## src/rtl/traffic_pkg.sv

```systemverilog
// Shared signal codes and state encoding for the intersection controller.
package traffic_pkg;

    localparam logic [1:0] CAR_RED    = 2'd0;
    localparam logic [1:0] CAR_YELLOW = 2'd1;
    localparam logic [1:0] CAR_GREEN  = 2'd2;
    localparam logic [1:0] CAR_OFF    = 2'd3;

    localparam logic [1:0] PED_DONT_WALK = 2'd0;
    localparam logic [1:0] PED_WALK      = 2'd1;
    localparam logic [1:0] PED_FLASH     = 2'd2;

    typedef enum logic [2:0] {
        StGreen     = 3'd0,
        StYellow    = 3'd1,
        StRedClearA = 3'd2,
        StWalk      = 3'd3,
        StPedClear  = 3'd4,
        StRedClearB = 3'd5,
        StFlash     = 3'd6
    } state_e;

endpackage

```

## src/rtl/traffic_fsm_ped_request_sync.sv

```systemverilog
// Pedestrian button synchronizer, rising-edge detect and pending-request latch.
module traffic_fsm_ped_request_sync (
    input  logic clk,
    input  logic rst_n,
    input  logic i_button,
    input  logic i_set_en,
    input  logic i_clr,
    output logic o_pending
);

    logic r_sync1;
    logic r_sync2;
    logic r_prev;
    logic r_pending;
    logic w_rise;

    assign w_rise = r_sync2 & ~r_prev;

    always_ff @(posedge clk or negedge rst_n) begin
        if (!rst_n) begin
            r_sync1   <= 1'b0;
            r_sync2   <= 1'b0;
            r_prev    <= 1'b0;
            r_pending <= 1'b0;
        end else begin
            r_sync1 <= i_button;
            r_sync2 <= r_sync1;
            r_prev  <= r_sync2;
            // Clear has priority so a request arriving on WALK entry is dropped.
            if (i_clr) begin
                r_pending <= 1'b0;
            end else if (w_rise && i_set_en) begin
                r_pending <= 1'b1;
            end
        end
    end

    assign o_pending = r_pending;

endmodule

```

## src/rtl/traffic_fsm.sv

```systemverilog
// Intersection phase sequencer: green/yellow/all-red/walk phases plus night flash.
module traffic_fsm
    import traffic_pkg::*;
#(
    parameter int unsigned TIMER_W         = 16,
    parameter int unsigned GREEN_MIN_TICKS = 4,
    parameter int unsigned GREEN_MAX_TICKS = 10,
    parameter int unsigned YELLOW_TICKS    = 3,
    parameter int unsigned RED_CLEAR_TICKS = 2,
    parameter int unsigned WALK_TICKS      = 5,
    parameter int unsigned PED_CLEAR_TICKS = 3,
    parameter int unsigned FLASH_TICKS     = 2
) (
    input  logic       clk,
    input  logic       rst_n,
    input  logic       pedButton,
    input  logic       flashMode,
    output logic [1:0] fsmCarControl,
    output logic [1:0] fsmPedControl,
    output logic       pedWaiting,
    output logic [2:0] stateDebug
);

    state_e             r_state;
    state_e             w_state_d;
    logic [TIMER_W-1:0] r_cnt;
    logic [TIMER_W-1:0] w_cnt_d;
    logic               r_flash_ph;
    logic               w_flash_ph_d;
    logic               w_flash_toggle;
    logic [1:0]         r_car;
    logic [1:0]         r_ped;
    logic [1:0]         w_car_d;
    logic [1:0]         w_ped_d;
    logic               w_ped_set_en;
    logic               w_ped_clr;
    logic               w_ped_waiting;

    function automatic logic last_tick(input logic [TIMER_W-1:0] cnt, input int unsigned ticks);
        return cnt == TIMER_W'(ticks - 1);
    endfunction

    always_comb begin
        w_state_d      = r_state;
        w_flash_toggle = 1'b0;
        case (r_state)
            StGreen: begin
                if (((r_cnt >= TIMER_W'(GREEN_MIN_TICKS - 1)) && (w_ped_waiting || flashMode))
                    || last_tick(r_cnt, GREEN_MAX_TICKS)) begin
                    w_state_d = StYellow;
                end
            end
            StYellow: if (last_tick(r_cnt, YELLOW_TICKS)) w_state_d = StRedClearA;
            StRedClearA: begin
                if (last_tick(r_cnt, RED_CLEAR_TICKS)) begin
                    if (flashMode)          w_state_d = StFlash;
                    else if (w_ped_waiting) w_state_d = StWalk;
                    else                    w_state_d = StGreen;
                end
            end
            StWalk:     if (last_tick(r_cnt, WALK_TICKS)) w_state_d = StPedClear;
            StPedClear: if (last_tick(r_cnt, PED_CLEAR_TICKS)) w_state_d = StRedClearB;
            StRedClearB: begin
                if (last_tick(r_cnt, RED_CLEAR_TICKS)) begin
                    w_state_d = flashMode ? StFlash : StGreen;
                end
            end
            StFlash: begin
                if (last_tick(r_cnt, FLASH_TICKS)) begin
                    if (!flashMode) w_state_d = StRedClearA;
                    else            w_flash_toggle = 1'b1;
                end
            end
            default: w_state_d = StRedClearA;
        endcase

        // In FLASH the counter restarts at every half-period boundary.
        if ((w_state_d != r_state) || w_flash_toggle) w_cnt_d = '0;
        else                                          w_cnt_d = r_cnt + 1'b1;

        if ((w_state_d != StFlash) || (r_state != StFlash)) w_flash_ph_d = 1'b0;
        else if (w_flash_toggle)                           w_flash_ph_d = ~r_flash_ph;
        else                                               w_flash_ph_d = r_flash_ph;

        w_car_d = CAR_RED;
        w_ped_d = PED_DONT_WALK;
        case (w_state_d)
            StGreen:    w_car_d = CAR_GREEN;
            StYellow:   w_car_d = CAR_YELLOW;
            StWalk:     w_ped_d = PED_WALK;
            StPedClear: w_ped_d = PED_FLASH;
            StFlash:    w_car_d = w_flash_ph_d ? CAR_OFF : CAR_YELLOW;
            default:    w_car_d = CAR_RED;
        endcase
    end

    always_ff @(posedge clk or negedge rst_n) begin
        if (!rst_n) begin
            r_state    <= StRedClearA;
            r_cnt      <= '0;
            r_flash_ph <= 1'b0;
            r_car      <= CAR_RED;
            r_ped      <= PED_DONT_WALK;
        end else begin
            r_state    <= w_state_d;
            r_cnt      <= w_cnt_d;
            r_flash_ph <= w_flash_ph_d;
            r_car      <= w_car_d;
            r_ped      <= w_ped_d;
        end
    end

    assign w_ped_set_en = (r_state != StWalk) && (r_state != StFlash);
    assign w_ped_clr    = (w_state_d == StWalk) && (r_state != StWalk);

    traffic_fsm_ped_request_sync u_ped_sync (
        .clk      (clk),
        .rst_n    (rst_n),
        .i_button (pedButton),
        .i_set_en (w_ped_set_en),
        .i_clr    (w_ped_clr),
        .o_pending(w_ped_waiting)
    );

    assign fsmCarControl = r_car;
    assign fsmPedControl = r_ped;
    assign pedWaiting    = w_ped_waiting;
    assign stateDebug    = r_state;

endmodule
```

## config.mk

```make
export PLATFORM = ihp-sg13g2
export DESIGN_NAME = traffic_fsm
export DESIGN_NICKNAME = d
export VERILOG_FILES = /design/src/rtl/traffic_pkg.sv /design/src/rtl/traffic_fsm_ped_request_sync.sv /design/src/rtl/traffic_fsm.sv
export SDC_FILE = /design/constraint.sdc
export NUM_CORES = 1
export LEC_CHECK = 0
export BUFFER_PORTS_ARGS = -buffer_cell sg13g2_buf_4
export CAP_MARGIN = 10
export CORE_MARGIN = 20
export CORE_UTILIZATION = 40
export DETAILED_ROUTE_END_ITERATION = 7
export HOLD_SLACK_MARGIN = 0.05
export PLACE_DENSITY = 0.59
export SETUP_SLACK_MARGIN = 0.05
export SYNTH_ARGS = -nofsm -noshare
export SYNTH_HDL_FRONTEND = slang
export SYNTH_HIERARCHICAL = 1
export SYNTH_SLANG_ARGS = --single-unit
```

## constraint.sdc

```tcl
create_clock -name clk -period 3.16 [get_ports clk]
set_input_delay 0.316 -clock clk [delete_from_list [all_inputs] [get_ports clk]]
set_output_delay 0.316 -clock clk [all_outputs]
set_load 0.02 [all_outputs]
```

==> results.py, run 1 <==
metrics = {
    "power": {
        "power.density_mw_per_mm2": 385,
        "peakVddDrop_v": 0.00213,
        "power.leakage_uw": 0.270,
        "power_uw": 1220,
    },
    "placement": {
        "portBuffers": 11,
        "dp_hpwl_um": 3700,
        "pre_cts_ws_ns": 1.03,
        "gp_congestion": 0.476,
        "postPlaceCellArea_mm2": 0.00310,
    },
    "grt": {
        "grt_overflow": 0,
        "metal3_usage": 0.0713,
        "antenna_found_initial": 0,
        "grt_pass1_wl_um": 7860,
        "top_usage_layer": "Metal2",
        "grt_max_degree": 9,
        "grtUsagemetal2": 0.104,
        "grt_pass1_vias": 1341,
        "grt_usage": 0.0429,
        "metal4_usage": 0,
    },
    "cells_and_area": {
        "drive_gt1_frac": 0.201,
        "stdcell_area_mm2": 0.00317,
        "fin_nets": 200,
        "seq_area_mm2": 0.00137,
        "multi_input_area_mm2": 0.00141,
        "syn2layout_area_growth_pct": 4.42,
        "fillers": 427,
        "n_antenna_cell": 0,
    },
    "floorplan": {
        "std_cell_rows": 22,
        "die_area_mm2": 0.0162,
        "start_util": 0.421,
        "die_h_um": 127,
        "tap_cells": 0,
        "die_w_um": 127,
        "ios": 12,
        "core_area_mm2": 0.00722,
    },
    "setup_path": {
        "critPathArrivalTime_ns": 2.20,
        "end_kind": "register",
        "crit_path_start_kind": "register",
        "ff2ff_path_depth": 10,
        "path_common_cell": "buf_1",
        "critPathSlowestCell": "o21ai_1",
        "slowest_delay_ns": 0.25,
        "cpLargestDelayFamily": "simple AND/OR/NAND/NOR gates",
        "cp_cell_sequence": "nor4_2 > nand3_1 > buf_1 > nor3_1 > nor3_1 > nand2b_1 > o21ai_1 > buf_1 > buf_1 > nor2_1",
        "worst-path-buf-inv": 3,
        "cp.required_ns": 3.23,
        "crit_type": "register to register",
        "cp_max_fo": 8,
        "path_depth": 10,
    },
    "clocking": {
        "clkTransAtPathRegs_ns": 0.05,
        "cts_setup_buffers": 0,
        "clockRootBuffer": "buf_4",
        "h-tree-depth": 2,
        "cts_hold_buf": 0,
        "worstSkewPairLatency_ns": 0.19,
        "cts.path.max_buffers": 2,
        "cts_tree": "done",
        "cts_buffers": 5,
        "numClockSinks": 28,
        "cts_resized": 0,
    },
    "sta": {
        "period_share": 0.674,
        "hold_slack_ns": 0.198,
        "setup_viol": 0,
        "worst_slew_pin_slew_ns": 0.299,
        "setup_slack_ns": 1.03,
        "slew_viol_final": 0,
        "drv_fanout": 0,
        "slew_headroom": 0.881,
        "finalCriticalPeriod_ns": 2.13,
        "max_freq_ghz": 0.469,
        "grt_setup_unrepaired": "no",
        "finalSetupTns_ns": 0,
        "clock-skew-final_ns": 0.00582,
        "hold_viol": 0,
    },
    "yosys": {
        "ys_seq_area_frac": 0.451,
        "syn_area_mm2": 0.00304,
        "synth-seq-cells": 28,
        "ys_types": 34,
        "yosysWarnings": 4,
        "netlist_instances": 173,
        "synth_area_per_cell_um2": 17.6,
        "syn-num-nets": 177,
    },
    "detailed_routing": {
        "via_count": 1272,
        "dr.pass1.iters": 4,
        "drcViolationCount": 0,
        "ant_nets": 0,
        "drt-vias-per-instance": 6.56,
        "wl_metal3_um": 2090,
        "wl_metal4_um": 215,
        "wl_um": 4750,
        "routedWlPerCell_um": 24.5,
        "metal2Wirelength_um": 2450,
        "drtIter0Drc": 68,
    },
    "run_status": {
        "status": "complete, no violations",
    },
    "hold_path": {
        "hold_path.class": "register to register",
        "hold_depth": 0,
    },
    "flow_run": {
        "maxCapViolCount": 0,
    },
}
[cells in the final DEF, fill, tap and decap left out, types with 5 or more instances in the layout]
cell and count:
xnor2_1 6, nand3_1 12, nor4_1 5, nor4_2 5, nor3_1 7, nor2_1 14, o21ai_1 9, nand2_1 8
nor2_2 11, xor2_1 9, buf_4 16, buf_1 16, dfrbpq_1 28, inv_1 8, and2_1 5
[worst paths after layout]
path	endpoint	slack [ns]	from
worst max-delay path	r_cnt[15]	1.03	r_cnt[4]
worst min-delay path	u_ped_sync/r_sync2	0.20	u_ped_sync/r_sync1
worst max register to register	r_cnt[15]	1.03	r_cnt[4]
worst min register to register	u_ped_sync/r_sync2	0.20	u_ped_sync/r_sync1
max in group asynchronous	u_ped_sync/o_pending	2.11	rst_n
min in group asynchronous	fsmPedControl[0]	0.30	rst_n
[metal layers]
metal,share of wire,vias to the layer above
Metal5,0,-
Metal1,-,663
Metal3,0.44,35
Metal4,0.045,0
Metal2,0.52,574
[power breakdown]
group          total (uW)  switching, uW  internal, uW
logic                 489            295           194
clock network         129           70.2          58.6
registers             604           31.7           572
total                1220            397           825
[state kept, by name, indices dropped and copies added (netlist names), 2 cells and up]
name	cells
fsmCarControl	2
fsmPedControl	2
r_cnt	16
stateDebug	3
[cells in the mapped netlist]
master,instances,area [um^2]
or2_1,2,18.1
buf_4,2,29.0
dfrbpq_1,28,1370
nor2_2,11,120
inv_1,8,43.5
and2_1,5,45.4
nand4_1,1,10.9
buf_1,3,21.8
nand3_1,12,109
a22oi_1,1,10.8
o21ai_1,9,81.6
and4_2,1,16.3
nand2b_1,4,36.3
nor4_1,5,54.4
xnor2_1,6,87.1
and3_2,1,12.7
xor2_1,9,131
buf_8,5,118
nor3_2,4,65.3
or4_1,1,14.5
a21oi_1,2,18.1
nor4_2,5,109
nand3b_1,3,38.1
and4_1,4,58.1
a21oi_2,1,14.5
nor2_1,14,102
nor2b_1,3,27.2
buf_16,1,45.4
mux2_1,3,54.4
and3_1,1,12.7
nor3_1,7,63.5
a21o_1,1,12.7
a221oi_1,2,29.0
nand2_1,8,58.1
[area by class of cell]
cell class,instances,share of cell area
Multi-Input combinational cell,126,0.444
Sequential cell,28,0.432
Timing Repair Buffer,27,0.0869
Inverter,8,0.0137
Clock buffer,5,0.0229
[kinds of logic (layout without fill, tap and decap cells)]
| group | count (synthesis) | count (layout) | share of synthesized area |
|---|---|---|---|
| mux | 3 | 3 | 0.0179 |
| xor+xnor | 15 | 15 | 0.0716 |
| buf+inv | 19 | 40 | 0.0848 |
| simple gates | 92 | 92 | 0.319 |
| flops | 28 | 28 | 0.451 |
| compound gates | 16 | 16 | 0.0549 |
[per-stage QoR]
stage,util,cells
finish,0.439,194
global route,0.439,194
CTS,0.439,194
detailed placement,0.429,189
global placement,0.429,189
floorplan,-,173
No activity file was read; power rests on OpenSTA's default activity.
==> inputs of run 2 (changes only) <==
--- a/config.mk
+++ b/config.mk
@@ -11,7 +11,7 @@
 export CORE_UTILIZATION = 40
 export DETAILED_ROUTE_END_ITERATION = 7
 export HOLD_SLACK_MARGIN = 0.05
-export PLACE_DENSITY = 0.59
+export PLACE_DENSITY = 0.61
 export SETUP_SLACK_MARGIN = 0.05
 export SYNTH_ARGS = -nofsm -noshare
 export SYNTH_HDL_FRONTEND = slang
==> constraint.sdc (replaced) <==
create_clock -name clk -period 1.9 [get_ports clk]
set_input_delay 0.19 -clock clk [delete_from_list [all_inputs] [get_ports clk]]
set_output_delay 0.19 -clock clk [all_outputs]
set_load 0.02 [all_outputs]
==> run 2 against run 1 <==
  * Die area is the same
  * Count of clock-buffer cells in the layout unchanged
  * Sequential cell count unchanged
  * Clock skew decreased by 0.0011 ns
  * Sequential share of layout area fell by 0.29 points
  * Wire length down 1.4%
  * Register-to-register slack got worse by 0.81 ns
  * Global-route usage fell by 0.096 points
  * Cell area up 0.69%
  * Hold slack got worse by 0.12 ns
  * Maximum frequency is 27% higher
  * First-iteration DRC count down 37%
  * Critical path type unchanged
  * Largest cell class unchanged
  * Largest power group unchanged
  * Highest routed layer is now Metal5
==> results.py, run 2 (synthesized netlist as in run 1, its figures left out) <==
metrics = {
    "run_status": {
        "status": "complete, no violations",
    },
    "clocking": {
        "cts_resized": 0,
        "cts_buffers": 5,
        "cts_setup_buffers": 0,
        "cts.path.max_buffers": 2,
        "numClockSinks": 28,
        "cts_tree": "done",
        "cts_hold_buf": 0,
        "clockRootBuffer": "buf_4",
        "h-tree-depth": 2,
        "clkTransAtPathRegs_ns": 0.05,
        "worstSkewPairLatency_ns": 0.19,
    },
    "floorplan": {
        "die_w_um": 127,
        "core_area_mm2": 0.00722,
        "std_cell_rows": 22,
        "ios": 12,
        "start_util": 0.421,
        "die_h_um": 127,
        "die_area_mm2": 0.0162,
        "tap_cells": 0,
    },
    "sta": {
        "hold_viol": 0,
        "drv_fanout": 0,
        "finalCriticalPeriod_ns": 1.68,
        "slew_viol_final": 0,
        "period_share": 0.884,
        "max_freq_ghz": 0.595,
        "finalSetupTns_ns": 0,
        "setup_slack_ns": 0.220,
        "worst_slew_pin_slew_ns": 0.232,
        "slew_headroom": 0.907,
        "setup_viol": 0,
        "grt_setup_unrepaired": "no",
        "clock-skew-final_ns": 0.00474,
    },
    "setup_path": {
        "ff2ff_path_depth": 9,
        "crit_path_start_kind": "register",
        "r2r_slack_ns": 0.22,
        "critPathArrivalTime_ns": 1.74,
        "crit_type": "register to register",
        "critPathSlowestCell": "dfrbpq_1",
        "path_common_cell": "nor4_2",
        "cp.required_ns": 1.96,
        "cpLargestDelayFamily": "simple AND/OR/NAND/NOR gates",
        "worst-path-buf-inv": 2,
        "end_kind": "register",
        "worstReg2RegStart": "r_cnt[8]",
        "cp_cell_sequence": "nor4_2 > nand3_1 > buf_2 > nor4_2 > nor4_2 > nor4_1 > o21ai_1 > buf_2 > nor3_1",
        "cp_max_fo": 7,
        "worstReg2RegEnd": "r_cnt[0]",
        "slowest_delay_ns": 0.22,
    },
    "grt": {
        "grt_pass1_wl_um": 7780,
        "grt_usage": 0.0419,
        "grt_max_degree": 9,
        "grt_overflow": 0,
        "grt_pass1_vias": 1269,
        "antenna_found_initial": 0,
    },
    "detailed_routing": {
        "drcViolationCount": 0,
        "routedWlPerCell_um": 24.0,
        "dr.pass1.iters": 5,
        "drtIter0Drc": 43,
        "wl_um": 4680,
        "via_count": 1309,
        "drt-vias-per-instance": 6.71,
        "ant_nets": 0,
    },
    "power": {
        "p_switching_uw": 667,
        "power.leakage_uw": 0.267,
        "pwr-share-clk": 0.106,
        "peakVddDrop_v": 0.00619,
        "p_comb_frac": 0.394,
        "power.density_mw_per_mm2": 642,
        "power_uw": 2050,
        "p_sw_frac": 0.325,
        "pwr-share-seq": 0.501,
        "internal_power_uw": 1390,
    },
    "placement": {
        "pre_cts_ws_ns": 0.153,
        "gp_congestion": 0.473,
        "dp_hpwl_um": 3670,
        "portBuffers": 11,
    },
    "cells_and_area": {
        "fin_nets": 201,
        "syn2layout_area_growth_pct": 5.13,
        "max_flop_register": "r_cnt",
        "n_antenna_cell": 0,
        "drive_gt1_frac": 0.226,
        "finish.utilization": 0.442,
        "largest_reg_flops": 16,
        "seq_area_mm2": 0.00137,
        "final_common_cell": "dfrbpq_1",
        "fillers": 431,
        "multi_input_area_mm2": 0.00142,
        "final_cell_mix": "dfrbpq_1 (28), buf_4 (16), nor2_1 (14), buf_1 (13), nand3_1 (12)",
    },
    "hold_path": {
        "min_to": "u_ped_sync/r_sync1",
        "hold_depth": 1,
        "min_from": "pedButton",
        "hold_path.class": "input pin to register",
    },
    "flow_run": {
        "maxCapViolCount": 0,
    },
}
run 2: how the worst max path moves through the flow:
stage / depth (start not counted) / from / slack [ns] / to
after floorplan: 10 / r_cnt[8] / 0.47 / r_cnt[13]
after global placement: 9 / r_cnt[8] / 0.20 / r_cnt[15]
after detailed placement: 9 / r_cnt[8] / 0.15 / r_cnt[9]
after CTS: 9 / r_cnt[8] / 0.13 / r_cnt[9]
after global routing: 9 / r_cnt[8] / 0.09 / r_cnt[0]
final: 9 / r_cnt[8] / 0.22 / r_cnt[0]
run 2: layout make-up:
| class | instances | area share |
|---|---|---|
| multi-input combinational | 126 | 0.443 |
| sequential | 28 | 0.429 |
| timing repair buffer | 28 | 0.0909 |
| clock buffer | 5 | 0.0227 |
| inverter | 8 | 0.0136 |
run 2: metrics by stage:
stage	hold slack [ns]	instances	area, um^2
2_1_floorplan	0.184	173	3040
3_3_place_gp	0.190	190	3110
4_1_cts	0.0771	195	3180
6_report	0.0823	195	3200
5_1_grt	0.0656	195	3200
3_5_place_dp	0.188	190	3110
run 2: worst register-to-register path, stage by stage (launching register included):
cell      delay [ns]
dfrbpq_1        0.22
nor4_2          0.21
nand3_1         0.13
buf_2           0.15
nor4_2          0.18
nor4_2          0.09
nor4_1          0.15
o21ai_1         0.15
buf_2           0.16
nor3_1          0.11
run 2: layer usage:
layer / share of wire / GRT usage / wire length, um / vias up
Metal4: 0.043 / 0 / 202 / 11
Metal2: 0.50 / 0.107 / 2350 / 576
Metal3: 0.44 / 0.0655 / 2060 / 57
Metal1: - / - / - / 665
Metal5: 0.014 / 0 / 64 / -
run 2: power groups by stage:
stage,Combinational [uW],Sequential (uW),Clock [uW]
4_1_cts,801,1030,222
6_report,809,1030,217
2_1_floorplan,696,1030,0
3_3_place_gp,786,1040,0
5_1_grt,887,1040,239
3_5_place_dp,797,1040,0
==> inputs of run 3 (changes only) <==
--- a/config.mk
+++ b/config.mk
@@ -8,10 +8,10 @@
 export BUFFER_PORTS_ARGS = -buffer_cell sg13g2_buf_4
 export CAP_MARGIN = 10
 export CORE_MARGIN = 20
-export CORE_UTILIZATION = 40
+export CORE_UTILIZATION = 45
 export DETAILED_ROUTE_END_ITERATION = 7
 export HOLD_SLACK_MARGIN = 0.05
-export PLACE_DENSITY = 0.61
+export PLACE_DENSITY = 0.67
 export SETUP_SLACK_MARGIN = 0.05
 export SYNTH_ARGS = -nofsm -noshare
 export SYNTH_HDL_FRONTEND = slang
==> run 3 against run 2 <==
  * Sequential share of layout area is 0.53 points lower
  * Clock skew rose by 0.0025 ns
  * Global-route usage increased by 0.33 points
  * Register-to-register slack worse by 0.03 ns
  * Critical path depth grew 1
  * Sequential cell count unchanged
  * Via count shrank 1.5%
  * Maximum frequency is 1.5% lower
  * Sequential power about the same
  * Critical path type unchanged
  * Largest cell class unchanged
  * Die area down 7.7%
  * Cell count grew 1.0%
  * Setup slack worse by 0.026 ns
==> results.py, run 3 (synthesized netlist as in run 1, its figures left out) <==
metrics = {
    "run_status": {
        "status": "complete, no violations",
    },
    "detailed_routing": {
        "dr.pass1.iters": 4,
        "ant_nets": 0,
        "routedWlPerCell_um": 23.9,
        "drt-vias-per-instance": 6.55,
        "drcViolationCount": 0,
        "drtIter0Drc": 37,
        "via_count": 1290,
        "wl_um": 4700,
    },
    "sta": {
        "setup_viol": 0,
        "worst_slew_pin_slew_ns": 0.278,
        "finalCriticalPeriod_ns": 1.71,
        "slew_headroom": 0.889,
        "max_freq_ghz": 0.586,
        "finalSetupTns_ns": 0,
        "period_share": 0.898,
        "clock-skew-final_ns": 0.00722,
        "drv_fanout": 0,
        "hold_viol": 0,
        "slew_viol_final": 0,
        "grt_setup_unrepaired": "no",
    },
    "setup_path": {
        "slowest_delay_ns": 0.22,
        "path_common_cell": "nor4_2",
        "cp.required_ns": 1.97,
        "cp_cell_sequence": "nor4_2 > nand3_1 > buf_1 > nor4_2 > nor4_2 > nor4_1 > o21ai_1 > buf_4 > buf_1 > nor3_2",
        "critPathSlowestCell": "dfrbpq_1",
        "critPathArrivalTime_ns": 1.78,
        "end_kind": "register",
        "r2r_slack_ns": 0.19,
        "crit_path_start_kind": "register",
        "worst-path-buf-inv": 3,
        "cp_max_fo": 7,
        "cpLargestDelayFamily": "simple AND/OR/NAND/NOR gates",
        "crit_type": "register to register",
    },
    "placement": {
        "portBuffers": 11,
        "gp_congestion": 0.509,
        "dp_hpwl_um": 3590,
        "postPlaceCellArea_mm2": 0.00314,
    },
    "cells_and_area": {
        "drive_gt1_frac": 0.213,
        "largest_reg_flops": 16,
        "syn2layout_area_growth_pct": 6.45,
        "max_flop_register": "r_cnt",
        "stdcell_area_mm2": 0.00324,
        "final_common_cell": "dfrbpq_1",
        "seq_area_mm2": 0.00137,
        "fillers": 368,
        "multi_input_area_mm2": 0.00141,
        "final_cell_mix": "dfrbpq_1 (28), buf_4 (17), buf_1 (16), nor2_1 (14), nand3_1 (12)",
        "fin_nets": 203,
        "n_antenna_cell": 0,
    },
    "clocking": {
        "cts_setup_buffers": 0,
        "numClockSinks": 28,
        "cts_tree": "done",
        "cts_buffers": 5,
        "clkTransAtPathRegs_ns": 0.05,
        "cts.path.max_buffers": 2,
        "worstSkewPairLatency_ns": 0.20,
        "cts_hold_buf": 0,
        "h-tree-depth": 2,
        "cts_resized": 0,
        "clockRootBuffer": "buf_4",
    },
    "grt": {
        "grt_pass1_wl_um": 7560,
        "top_usage_layer": "Metal2",
        "grtUsagemetal2": 0.115,
        "metal4_usage": 0,
        "antenna_found_initial": 0,
        "grt_pass1_vias": 1303,
        "metal3_usage": 0.0708,
        "grt_usage": 0.0452,
        "grt_overflow": 0,
        "grt_max_degree": 9,
    },
    "power": {
        "power.density_mw_per_mm2": 661,
        "p_switching_uw": 680,
        "power.leakage_uw": 0.220,
        "internal_power_uw": 1460,
        "p_sw_frac": 0.318,
        "pwr-share-seq": 0.479,
        "pwr-share-clk": 0.103,
        "p_comb_frac": 0.418,
        "peakVddDrop_v": 0.00610,
    },
    "floorplan": {
        "ios": 12,
        "std_cell_rows": 21,
        "tap_cells": 0,
        "die_area_mm2": 0.0149,
        "die_h_um": 122,
        "start_util": 0.469,
        "core_area_mm2": 0.00648,
        "die_w_um": 122,
    },
    "hold_path": {
        "hold_path.class": "input pin to register",
    },
    "flow_run": {
        "maxCapViolCount": 0,
    },
}
[run 3: cell count changes in the layout (fill, tap and decap cells not counted), sizes merged]
cell | before | now
buf | 33 | 35
[run 3: worst paths after layout]
| path | from | to | cells after the start |
|---|---|---|---|
| setup / recovery | r_cnt[8] | r_cnt[2] | 10 |
| setup reg to reg | r_cnt[8] | r_cnt[2] | 10 |
| hold reg to reg | u_ped_sync/r_sync1 | u_ped_sync/r_sync2 | 0 |
| min in group asynchronous | rst_n | fsmPedControl[0] | 1 |
| hold / removal | pedButton | u_ped_sync/r_sync1 | 1 |
| max in group asynchronous | rst_n | r_cnt[12] | 2 |
[run 3: per-stage QoR]
step	utilization	cells	power [uW]	hold slack [ns]	worst slack [ns]
final	0.499	197	2140	0.0845	0.195
after detailed placement	0.485	190	1890	0.188	0.119
after CTS	0.496	195	2110	0.0745	0.0991
after global routing	0.499	197	2240	0.0609	0.0711
after global placement	0.485	190	1880	0.189	0.178
after floorplan	-	173	1730	0.184	0.472
[run 3: power groups by stage]
stage,clock [uW],sequential (uW),combinational (uW)
after CTS,229,1020,860
after global placement,0,1030,850
after global routing,246,1030,958
after floorplan,0,1030,696
final,221,1020,894
after detailed placement,0,1030,856
[run 3: metal layers]
| metal | routed length (um) | share of wire | up-vias |
|---|---|---|---|
| Metal5 | 0 | 0 | - |
| Metal4 | 141 | 0.030 | 0 |
| Metal3 | 2010 | 0.43 | 24 |
| Metal2 | 2550 | 0.54 | 595 |
| Metal1 | - | - | 671 |
[run 3: final cells by class]
cell class / instances / share of cell area
Timing Repair Buffer: 30 / 0.104
Clock buffer: 5 / 0.0224
Multi-Input combinational cell: 126 / 0.436
Sequential cell: 28 / 0.424
Inverter: 8 / 0.0135
